File: config.mk
export PLATFORM = ihp-sg13g2
export DESIGN_NAME = fport_frame_decoder
export DESIGN_NICKNAME = d
export VERILOG_FILES = /design/src/rtl/fport_pkg.sv /design/src/rtl/fport_uart_rx.sv /design/src/rtl/fport_frame_decoder.sv
export SDC_FILE = /design/constraint.sdc
export NUM_CORES = 1
export LEC_CHECK = 0
export BUFFER_PORTS_ARGS = -buffer_cell sg13g2_buf_2
export CAP_MARGIN = 5
export CORE_MARGIN = 35
export CORE_UTILIZATION = 24
export DETAILED_ROUTE_END_ITERATION = 12
export PLACE_DENSITY = 0.41
export SETUP_SLACK_MARGIN = 0.15
export SLEW_MARGIN = 20
export SYNTH_ARGS = -nofsm -noshare
export SYNTH_HDL_FRONTEND = slang
export SYNTH_HIERARCHICAL = 1
export SYNTH_SLANG_ARGS = --single-unit
File: constraint.sdc
create_clock -name clock -period 3.9 [get_ports clock]
set_input_delay 0.195 -clock clock [delete_from_list [all_inputs] [get_ports clock]]
set_output_delay 0.195 -clock clock [all_outputs]
set_load 0.01 [all_outputs]
File: src/rtl/fport_pkg.sv
`default_nettype none
// =====================================================================
// fport_pkg - F.Port protocol constants, FSM state types, CRC helper
// Rev 1.0 - initial release
// =====================================================================
package fport_pkg;

  localparam logic [7:0] FLAG_BYTE    = 8'h7E;
  localparam logic [7:0] ESC_BYTE     = 8'h7D;
  localparam logic [7:0] ESC_XOR      = 8'h20;
  localparam logic [7:0] LEN_CONTROL  = 8'h19;
  localparam logic [7:0] TYPE_CONTROL = 8'h00;
  localparam logic [7:0] CRC_GOOD     = 8'hFF;

  localparam int NUM_DATA_BYTES = 22;
  localparam int NUM_CHANNELS   = 16;
  localparam int CHANNEL_BITS   = 11;
  localparam int PAYLOAD_BITS   = NUM_DATA_BYTES * 8;
  // Body byte index of rssi: channel bytes, then flags, then rssi
  localparam int LAST_BODY_BYTE = NUM_DATA_BYTES + 1;

  typedef enum logic [1:0] {
    RX_IDLE, RX_START, RX_DATA, RX_STOP
  } rx_state_t;

  typedef enum logic [2:0] {
    ST_HUNT, ST_LEN, ST_TYPE, ST_DATA, ST_CRC, ST_END, ST_EMIT
  } frame_state_t;

  function automatic logic [7:0] crc_add(input logic [7:0] acc, input logic [7:0] data);
    logic [8:0] sum;
    sum = {1'b0, acc} + {1'b0, data};
    return sum[7:0] + {7'd0, sum[8]};
  endfunction

endpackage
`default_nettype wire

File: src/rtl/fport_uart_rx.sv
`default_nettype none
// =====================================================================
// fport_uart_rx - 8N1 LSB-first byte receiver, samples at mid-bit
// Rev 1.0 - initial release
// =====================================================================
module fport_uart_rx
  import fport_pkg::*;
#(
  parameter int clocks_per_bit = 434
) (
  input  logic       clock,
  input  logic       reset_n,
  input  logic       rx,
  output logic       byte_valid,
  output logic [7:0] byte_data,
  output logic       stop_error
);

  localparam int CNT_W = $clog2(clocks_per_bit);
  localparam logic [CNT_W-1:0] BIT_LAST  = CNT_W'(clocks_per_bit - 1);
  localparam logic [CNT_W-1:0] HALF_LAST = CNT_W'(clocks_per_bit / 2 - 1);

  rx_state_t        state, state_n;
  logic [CNT_W-1:0] cnt, cnt_n;
  logic [2:0]       bit_idx, bit_idx_n;
  logic [7:0]       shifter, shifter_n, data_n;
  logic             valid_n, stop_err_n;

  always_ff @(posedge clock or negedge reset_n) begin
    if (!reset_n) begin
      state      <= RX_IDLE;
      cnt        <= '0;
      bit_idx    <= '0;
      shifter    <= '0;
      byte_valid <= 1'b0;
      byte_data  <= '0;
      stop_error <= 1'b0;
    end else begin
      state      <= state_n;
      cnt        <= cnt_n;
      bit_idx    <= bit_idx_n;
      shifter    <= shifter_n;
      byte_valid <= valid_n;
      byte_data  <= data_n;
      stop_error <= stop_err_n;
    end
  end

  always_comb begin
    state_n    = state;
    cnt_n      = cnt;
    bit_idx_n  = bit_idx;
    shifter_n  = shifter;
    data_n     = byte_data;
    valid_n    = 1'b0;
    stop_err_n = 1'b0;
    case (state)
      RX_IDLE: begin
        if (!rx) begin
          state_n = RX_START;
          cnt_n   = '0;
        end
      end
      RX_START: begin
        // A start bit that has gone high again by mid-bit was a glitch
        if (cnt == HALF_LAST) begin
          cnt_n     = '0;
          bit_idx_n = '0;
          state_n   = rx ? RX_IDLE : RX_DATA;
        end else begin
          cnt_n = cnt + 1'b1;
        end
      end
      RX_DATA: begin
        if (cnt == BIT_LAST) begin
          cnt_n     = '0;
          shifter_n = {rx, shifter[7:1]};
          bit_idx_n = bit_idx + 1'b1;
          if (bit_idx == 3'd7) state_n = RX_STOP;
        end else begin
          cnt_n = cnt + 1'b1;
        end
      end
      RX_STOP: begin
        if (cnt == BIT_LAST) begin
          state_n    = RX_IDLE;
          valid_n    = rx;
          stop_err_n = !rx;
          if (rx) data_n = shifter;
        end else begin
          cnt_n = cnt + 1'b1;
        end
      end
      default: state_n = RX_IDLE;
    endcase
  end

endmodule
`default_nettype wire

File: src/rtl/fport_frame_decoder.sv
`default_nettype none
// =====================================================================
// fport_frame_decoder - F.Port control-frame decoder with change reporting
// Rev 1.0 - initial release
// =====================================================================
module fport_frame_decoder
  import fport_pkg::*;
#(
  parameter int clocks_per_bit = 434,
  parameter int inverted       = 1
) (
  input  logic        clock,
  input  logic        reset_n,
  input  logic        fport_rx,
  output logic        channel_changed,
  output logic [3:0]  channel_index,
  output logic [10:0] channel_value,
  output logic        failsafe,
  output logic [7:0]  rssi,
  output logic        frame_ok,
  output logic        frame_error
);

  localparam logic LINE_INV  = (inverted != 0);
  localparam logic LINE_IDLE = ~LINE_INV;

  logic [1:0] rx_sync;
  logic       rx_line, byte_valid, stop_error;
  logic [7:0] byte_data;

  always_ff @(posedge clock or negedge reset_n) begin
    if (!reset_n) rx_sync <= {2{LINE_IDLE}};
    else          rx_sync <= {rx_sync[0], fport_rx};
  end
  assign rx_line = rx_sync[1] ^ LINE_INV;

  fport_uart_rx #(.clocks_per_bit(clocks_per_bit)) u_uart_rx (
    .clock      (clock),
    .reset_n    (reset_n),
    .rx         (rx_line),
    .byte_valid (byte_valid),
    .byte_data  (byte_data),
    .stop_error (stop_error)
  );

  frame_state_t            state, state_n;
  logic [7:0]              crc, crc_n, dec_byte, crc_next;
  logic [4:0]              body_cnt, body_cnt_n;
  logic                    esc, esc_n;
  logic                    body_we, commit, ok_n, err_n;
  logic [PAYLOAD_BITS-1:0] shadow, committed;
  logic [7:0]              flags_sh, rssi_sh, emit_base;
  logic [3:0]              emit_idx;
  logic [NUM_CHANNELS-1:0] seen;
  logic [CHANNEL_BITS-1:0] last_val [NUM_CHANNELS];
  logic [CHANNEL_BITS-1:0] emit_val;

  assign dec_byte  = esc ? (byte_data ^ ESC_XOR) : byte_data;
  assign crc_next  = crc_add(crc, dec_byte);
  assign emit_base = 8'(emit_idx) * 8'(CHANNEL_BITS);
  assign emit_val  = committed[emit_base +: CHANNEL_BITS];

  always_ff @(posedge clock or negedge reset_n) begin
    if (!reset_n) begin
      state    <= ST_HUNT;
      crc      <= '0;
      body_cnt <= '0;
      esc      <= 1'b0;
    end else begin
      state    <= state_n;
      crc      <= crc_n;
      body_cnt <= body_cnt_n;
      esc      <= esc_n;
    end
  end

  // A byte needs >= 40 clocks, so none can complete inside the 16-cycle EMIT window
  always_comb begin
    state_n    = state;
    crc_n      = crc;
    body_cnt_n = body_cnt;
    esc_n      = esc;
    body_we    = 1'b0;
    commit     = 1'b0;
    ok_n       = 1'b0;
    err_n      = 1'b0;
    if (state == ST_EMIT) begin
      if (emit_idx == 4'(NUM_CHANNELS - 1)) state_n = ST_LEN;
    end else if (stop_error) begin
      state_n = ST_HUNT;
      esc_n   = 1'b0;
    end else if (byte_valid) begin
      if (byte_data == FLAG_BYTE) begin
        state_n = ST_LEN;
        esc_n   = 1'b0;
        if (state == ST_END && !esc) begin
          if (crc == CRC_GOOD) begin
            commit  = 1'b1;
            ok_n    = 1'b1;
            state_n = ST_EMIT;
          end else begin
            err_n = 1'b1;
          end
        end
      end else if (byte_data == ESC_BYTE) begin
        esc_n = 1'b1;
      end else begin
        esc_n = 1'b0;
        case (state)
          ST_LEN: begin
            if (dec_byte == LEN_CONTROL) begin
              state_n = ST_TYPE;
              crc_n   = dec_byte;
            end else begin
              state_n = ST_HUNT;
              err_n   = 1'b1;
            end
          end
          ST_TYPE: begin
            state_n    = (dec_byte == TYPE_CONTROL) ? ST_DATA : ST_HUNT;
            crc_n      = crc_next;
            body_cnt_n = '0;
          end
          ST_DATA: begin
            body_we    = 1'b1;
            crc_n      = crc_next;
            body_cnt_n = body_cnt + 1'b1;
            if (body_cnt == 5'(LAST_BODY_BYTE)) state_n = ST_CRC;
          end
          ST_CRC: begin
            crc_n   = crc_next;
            state_n = ST_END;
          end
          default: state_n = ST_HUNT;
        endcase
      end
    end
  end

  always_ff @(posedge clock or negedge reset_n) begin
    if (!reset_n) begin
      shadow          <= '0;
      committed       <= '0;
      flags_sh        <= '0;
      rssi_sh         <= '0;
      emit_idx        <= '0;
      seen            <= '0;
      for (int n = 0; n < NUM_CHANNELS; n++) last_val[n] <= '0;
      channel_changed <= 1'b0;
      channel_index   <= '0;
      channel_value   <= '0;
      failsafe        <= 1'b0;
      rssi            <= '0;
      frame_ok        <= 1'b0;
      frame_error     <= 1'b0;
    end else begin
      frame_ok        <= ok_n;
      frame_error     <= err_n;
      channel_changed <= 1'b0;
      if (body_we) begin
        if (body_cnt < 5'(NUM_DATA_BYTES))       shadow[{body_cnt, 3'b000} +: 8] <= dec_byte;
        else if (body_cnt == 5'(NUM_DATA_BYTES)) flags_sh <= dec_byte;
        else                                     rssi_sh  <= dec_byte;
      end
      if (commit) begin
        committed <= shadow;
        failsafe  <= flags_sh[3];
        rssi      <= rssi_sh;
        emit_idx  <= '0;
      end
      if (state == ST_EMIT) begin
        emit_idx <= emit_idx + 1'b1;
        if (!seen[emit_idx] || last_val[emit_idx] != emit_val) begin
          channel_changed    <= 1'b1;
          channel_index      <= emit_idx;
          channel_value      <= emit_val;
          last_val[emit_idx] <= emit_val;
          seen[emit_idx]     <= 1'b1;
        end
      end
    end
  end

endmodule
`default_nettype wire

* Yosys cells after proc, flatten, opt, wreduce, memory -nomap -nowiden *
Cells that the tools add are included.

operators by class
  add/subtract/negate cells = 7
  multiply operators = 1
  $lt $le $gt $ge = 5
  equality and inequality tests = 30
  shift operators = 3
  mux-type cells = 75
  bitwise operators = 10
  reduce and logical (&&, ||, !) cells = 28

operator list
  operator                  number
  $bwmux 176                2
  $shift 8x10->176 const A  1
  $shiftx 176x9->11         1
  $shiftx 8x10->176         1
  $bmux 11 s4               1
  $demux 11 s4              1
  $mux 9                    4
  $pmux 9 s4                1
  $mux 1                    33
  $mux 11                   3
  $mux 3                    11
  $eq 8x7->1 const B        2
  $mux 2                    8
  $or 16x16->16             1
  $pmux 8 s2                1
  $eq 3x3->1 const B        4
  $pmux 3 s4                1
  $reduce_and 3->1          4
  $ne 11x11->1              1
  $eq 5x5->1 const B        2
  $neg 8->10                1
  $pmux 5 s2                1
  $reduce_and 2->1          5
  $reduce_bool 2->1         5
  other kinds (45)          64

storage, ports and cells
  register bits = 638
  input bits = 3
  logic and storage cells = 200

* Depth between registers and ports, before layout *
Gate-level depths: netlist (run 1).

  depth in word-level cells = 10
  depth in mapped cells = 16
  gate-level depth less buffers = 10

* Cells and area by module *
Netlist (run 1), hierarchy kept.

by module, submodules not included
  module               instances  cells each  area an instance (um^2)  seq. area each (um^2)
  fport_frame_decoder  1          1900        49757.6                  29540.2
  fport_uart_rx        1          143         2806.8                   1567.6

* Worst setup path before layout (run 1) *
No wires, ideal clock.

  path kind = reg2reg
  from = register emit_idx[0]
  to = register last_val[166] in the netlist's numbering
  arrival = 1907 ps
  slack = 1871 ps
  cell stages (with the launch flop) = 17
  buffers on the path = 7
  clock period less this slack = 2029 ps
  cells stage by stage = dfrbpq_1 buf_8 buf_16 buf_16 buf_8 mux4_1 mux4_1 xnor2_1 nand4_1 nor3_2 nor2_2 buf_8 nand3_1 buf_4 nor3_2 buf_8 mux2_1

on the way
  word-level cells in the longest chain between the ends = 7
  elaborated cells between the ends (all ways) = 18
  those cells by class = mul (1); order compare (2); eq/ne (1); shift (1); mux (8); bitwise (1); reduce/logical (4)

ends and longest elaborated chain
  what                                                                 RTL line                    source
  start, declared                                                      fport_frame_decoder.sv:53   logic [3:0] emit_idx;
  start signal, assigned                                               fport_frame_decoder.sv:172  emit_idx <= emit_idx + 1'b1;
  parallel branches: the longest is 7 deep, another holds $mul 4x4->8  --
  end signal, assigned by index                                        fport_frame_decoder.sv:177  last_val[emit_idx] <= emit_val;
  end, declared                                                        fport_frame_decoder.sv:55   logic [CHANNEL_BITS-1:0] last_val [NUM_CHANNELS];

Several ways; the timed one is not identified. The select of a mux whose other input is x is not followed.
A chain may end at the register's enable or synchronous reset.

* Worst setup path in the final report (run 1) *
  from = register emit_idx[0]
  to = register last_val[29] in the netlist's numbering

Same word-level chain as after synthesis.

==> results of run 1 <==
-- power by group --
part           internal, mW  total, mW  switching [mW]
Combinational        0.0431      0.163           0.119
Clock                  3.62       5.62            1.99
Sequential             8.86       8.88          0.0264
Total                  12.5       14.7            2.14
-- worst max path at each step --
stage	start	endpoint	slack, ns
2_1_floorplan	emit_idx[0]	last_val[166]	1.87
3_3_place_gp	emit_idx[0]	last_val[166]	0.64
3_5_place_dp	emit_idx[0]	last_val[167]	0.60
4_1_cts	emit_idx[0]	last_val[166]	0.54
5_1_grt	emit_idx[0]	last_val[165]	0.31
6_report	emit_idx[0]	last_val[29]	0.62
-- synthesized netlist by cell type (all sizes together) (19+ instances only) --
| library cell | n | area share (%) |
|---|---|---|
| nand4 | 24 | 0.50 |
| nor2 | 56 | 0.84 |
| or2 | 32 | 0.55 |
| mux2 | 502 | 17 |
| a21oi | 32 | 0.55 |
| dfrbpq | 635 | 59 |
| nand2b | 19 | 0.34 |
| buf | 206 | 4.7 |
| mux4 | 115 | 8.3 |
| nand3 | 21 | 0.36 |
| nor3 | 22 | 0.49 |
| o21ai | 108 | 1.9 |
| nand2 | 122 | 1.7 |
| inv | 31 | 0.34 |
| xnor2 | 25 | 0.69 |
-- area by class of cell --
class	instances	area, sq um
Timing Repair Buffer	337	2600
Clock buffer	97	4400
Fill cell	14100	160000
Sequential cell	635	31100
Multi-Input combinational cell	1171	18800
Clock inverter	2	16.3
Inverter	31	178
-- routing by layer --
layer | share of wire, % | routed length (microns)
Metal5 | 0.099 | 110
Metal4 | 0.75 | 834
Metal3 | 47 | 52600
Metal2 | 52 | 57600
-- metrics by stage --
stage               std cells  power, mW  instance area (sq um)
CTS                      2273       14.7                  57100
finish                   2273       14.7                  57100
global placement         2173       9.11                  52700
global route             2273       15.0                  57100
detailed placement       2173       9.12                  52700
floorplan                2043       9.00                  52600
-- worst register-to-register path, stage by stage, from the launching register on --
cell      delay [ns]
dfrbpq_1        0.39
buf_2           0.28
buf_2           0.23
buf_2           0.25
mux4_1          0.30
mux4_1          0.22
xnor2_1         0.12
nand4_1         0.12
nor3_2          0.07
nor2_2          0.12
nand3_1         0.30
nor2_2          0.34
buf_2           0.23
mux2_1          0.19
-- kinds of logic (layout without fill, tap and decap cells) --
group	count (synthesis)	after routing	synth area share (%)
compound gates	170	170	3.11
xor+xnor	32	32	0.884
buf+inv	237	467	5.08
flops	635	635	59.2
mux	617	617	25.7
simple gates	352	352	6.08
-- registers in the layout, summed over array words and instances (netlist names), 8 cells and up --
signal and count:
u_uart_rx/byte_data 8, seen 16, rssi 8, channel_value 11, last_val 176, rssi_sh 8
committed 176, crc 8, u_uart_rx/shifter 8, shadow 176, u_uart_rx/cnt 9
==> results.cfg, run 1 <==
[outcome]
status = finished, violations left
violations = max-fanout violations

[synthesis]
syn_inst = 2043
syn_avg_cell_area_sq_um = 25.7
synth_nets = 2046
synthesis.area_sq_um = 52600
synth_seq_cells = 635
ys_seq_area_share_pct = 59.2
ys.warnings.count = 4
synth_cell_types = 37
ys.flop_type = dfrbpq_1

[clock_network]
h-tree-depth = 4
cts_made_buffers = 97
clockBufferDepth = 3
clk_latency_ns = 0.35
cts_tree = built
cts_sinks = 635
cts_resized = 0
clk_pin_slew_worst_paths_ns = 0.03
postCtsSetupBuffers = 0
cts_root_buf = buf_16
postCtsHoldBufs = 1

[detailed_routing]
post_drt_via_cell_ratio = 7.40
vias = 16800
drtIter0Drc = 807
antenna_left = 0
drcViolationCount = 0
wl_microns = 111000
dr.pass1.iters = 5
post_drt_wl_per_cell_microns = 48.9

[setup_path]
reg2reg_from = emit_idx[0]
cp_max_fo = 8
cpMaxStageDelayCell = dfrbpq_1
timing.rr.end = last_val[29]
rrSetupSlack_ns = 0.62
max_stage_delay_ns = 0.39
path_delay_family = buffers and inverters
cp.depth = 13
worstPathRequired_ns = 4.12
path_buf_inv = 4
r2r_cells = 13
arrival_ns = 3.51
cp_common_cell = buf_2
worstPathCellList = buf_2 > buf_2 > buf_2 > mux4_1 > mux4_1 > xnor2_1 > nand4_1 > nor3_2 > nor2_2 > nand3_1 > nor2_2 > buf_2 > mux2_1
critPathKind = flip-flop to flip-flop
cp-start-kind = flip-flop
end_kind = flip-flop

[timing]
rsz0062_at_grt = no
clock.fmax_mhz = 305
skew_ns = 0.0139
drv_fanout = 1
worst_pin_slew_ns = 0.950
hold-worst-slack_ns = 0.190
setup-violations-final = 0
period_share_pct = 84.1
relSlewSlack_pct = 62.1
fin_setup_tns_ns = 0
final_max_slew_viol_count = 0
final_hold_viol_count = 0
timing.final.ws_setup_ns = 0.619
layout_min_cycle_time_ns = 3.28

[die]
die-area_sq_um = 289000
chipWidth_microns = 538
rows = 123
ios = 30
start_util_pct = 24.2
core_area_sq_um = 217000
die_h_microns = 538
tap_cells = 0

[power_and_ir_drop]
vdd_drop_max_uv = 4470
p_per_area_nw_per_um2 = 257
p_leak_nw = 10400

[place]
dp_slack_ns = 0.604
place_hpwl_microns = 81400
portBuffers = 29
gp_congestion = 0.460

[grt]
grt_pass1_vias = 18500
groute.usage.overall_pct = 4.97
grtUsagemetal2_pct = 11.5
gr-total-overflow = 0
grt_max_degree = 17
grt_pass1_wl_microns = 161000
antenna_found_initial = 0
use_metal3_pct = 8.59
busiest_layer = Metal2
use_metal4_pct = 0.00569

[job]
cap_violations = 0

[cells_and_area]
final_util_pct = 26.3
final_common_cell = dfrbpq_1
layout-drive-gt1-share_pct = 7.92
final_cell_mix = dfrbpq_1, mux2_1, buf_1
layout.nets = 2276
area_growth_syn_to_layout_pct = 8.61
antenna_cells = 0

[hold_path]
hold_path_class = input pin to asynchronous set/reset pin
Note: power is estimated with default switching activity, not from simulation.
==> run 2: changes to the inputs <==
PLACE_DENSITY = 0.42   (was 0.41)
clock period = 2.9 ns   (was 3.9 ns; I/O delays follow)
==> results.cfg, run 2 (same netlist as run 1, synthesis figures left out) <==
[outcome]
status = finished, violations left
violations = max-fanout violations

[place]
gp_congestion = 0.462
portBuffers = 29
placedCellCount = 2211
place_hpwl_microns = 81700

[detailed_routing]
drtIter0Drc = 666
post_drt_wl_per_cell_microns = 47.4
wl_metal4_microns = 1340
route.metal3.wl_microns = 51800
vias = 16800
post_drt_via_cell_ratio = 7.25
wl_microns = 110000
wl_metal2_microns = 56900
antenna_left = 0
dr.pass1.iters = 5
drcViolationCount = 0

[timing]
period_share_pct = 88.4
skew_ns = 0.00970
fin_setup_tns_ns = 0
final_max_slew_viol_count = 0
worst_pin_slew_ns = 1.00
hold-worst-slack_ns = 0.193
drv_fanout = 1
layout_min_cycle_time_ns = 2.56
rsz0062_at_grt = no
final_hold_viol_count = 0
setup-violations-final = 0
relSlewSlack_pct = 60.0
clock.fmax_mhz = 390

[setup_path]
arrival_ns = 2.79
cp_max_fo = 8
worstPathRequired_ns = 3.13
crit_end = last_val[144]
reg2reg_from = emit_idx[0]
cp-startpoint = emit_idx[0]
r2r_cells = 13
end_kind = flip-flop
rrSetupSlack_ns = 0.34
cp-start-kind = flip-flop
timing.rr.end = last_val[144]
critPathKind = flip-flop to flip-flop

[clock_network]
cts_tree = built
clk_latency_ns = 0.35
h-tree-depth = 4
clk_pin_slew_worst_paths_ns = 0.03
cts_made_buffers = 97
cts_sinks = 635
cts_root_buf = buf_16
clockBufferDepth = 3

[die]
die_h_microns = 538
tap_cells = 0
chipWidth_microns = 538
ios = 30
start_util_pct = 24.2
die-area_sq_um = 289000
rows = 123
core_area_sq_um = 217000

[cells_and_area]
layout.nets = 2322
final_cell_mix = dfrbpq_1, mux2_1, buf_1
final_common_cell = dfrbpq_1
area_growth_syn_to_layout_pct = 10.1
reg_top3 = committed: 176 flops, last_val: 176 flops, shadow: 176 flops
final_cells = 2319
n_fill_cell = 14100
antenna_cells = 0
layout-drive-gt1-share_pct = 10.2

[power_and_ir_drop]
p_per_area_nw_per_um2 = 340
vdd_drop_max_uv = 6160
p_leak_nw = 10400

[grt]
gr-total-overflow = 0
grt_pass1_wl_microns = 159000
grt_pass1_vias = 18800
groute.usage.overall_pct = 4.89
antenna_found_initial = 0
grt_max_degree = 17

[hold_path]
hold_path_class = flip-flop to flip-flop

[job]
cap_violations = 0
[run 2: final cells by class]
| cell class | count | area (sq um) | area share (%) |
|---|---|---|---|
| clock buffer | 97 | 4400 | 7.60 |
| clock inverter | 2 | 16.3 | 0.0282 |
| inverter | 31 | 178 | 0.307 |
| multi-input combinational | 1171 | 18800 | 32.5 |
| sequential | 635 | 31100 | 53.8 |
| timing repair buffer | 383 | 3360 | 5.81 |
[run 2: what timing repair did]
item | CTS | global route
setup endpoints to repair | 171 | 216
resized for setup | 3 | 14
hold buffers | 1 | 0
endpoints found under the hold margin | 1 | 0
pin swaps | 3 | 3
setup buffers | 3 | 5
[run 2: through the flow]
stage | util (%) | total power [mW] | worst slack, ns | instance area [sq um]
after floorplan | - | 12.1 | 0.871 | 52600
after global placement | 24.5 | 12.3 | 0.0309 | 53300
after detailed placement | 24.5 | 12.3 | 0.0125 | 53300
after CTS | 26.6 | 19.8 | 0.152 | 57800
after global routing | 26.6 | 20.1 | 0.162 | 57900
final | 26.6 | 19.7 | 0.337 | 57900
[run 2: report_power, final]
part | internal [mW] | switching (mW)
Sequential | 11.9 | 0.0341
Clock | 4.86 | 2.66
Combinational | 0.0633 | 0.161
Total | 16.8 | 2.85
[run 2: per-layer routing]
metal   up-vias  track usage, %  share of wire, %
Metal1     8488               -                 -
Metal2     8135            11.4                52
Metal3      189            8.37                47
Metal4        0          0.0796               1.2
Metal5        -               0                 0
[run 2: worst min path at each step]
stage,start,endpoint,slack [ns],cells past startpoint
floorplan,fport_rx,rx_sync[0],0.18,0
global placement,rx_sync[0],rx_sync[1],0.19,0
detailed placement,rx_sync[0],rx_sync[1],0.19,0
CTS,fport_rx,rx_sync[0],0.18,2
global route,fport_rx,rx_sync[0],0.19,2
finish,rx_sync[0],rx_sync[1],0.19,0
[run 2: critical path: stages, from the launching register on]
cell	delay, ns
dfrbpq_1	0.23
buf_4	0.19
buf_2	0.25
mux4_1	0.31
mux4_1	0.29
xnor2_1	0.13
nand4_1	0.07
nor3_2	0.06
nor2_2	0.17
nand3_1	0.16
buf_2	0.13
nor3_2	0.11
buf_4	0.17
mux2_1	0.17
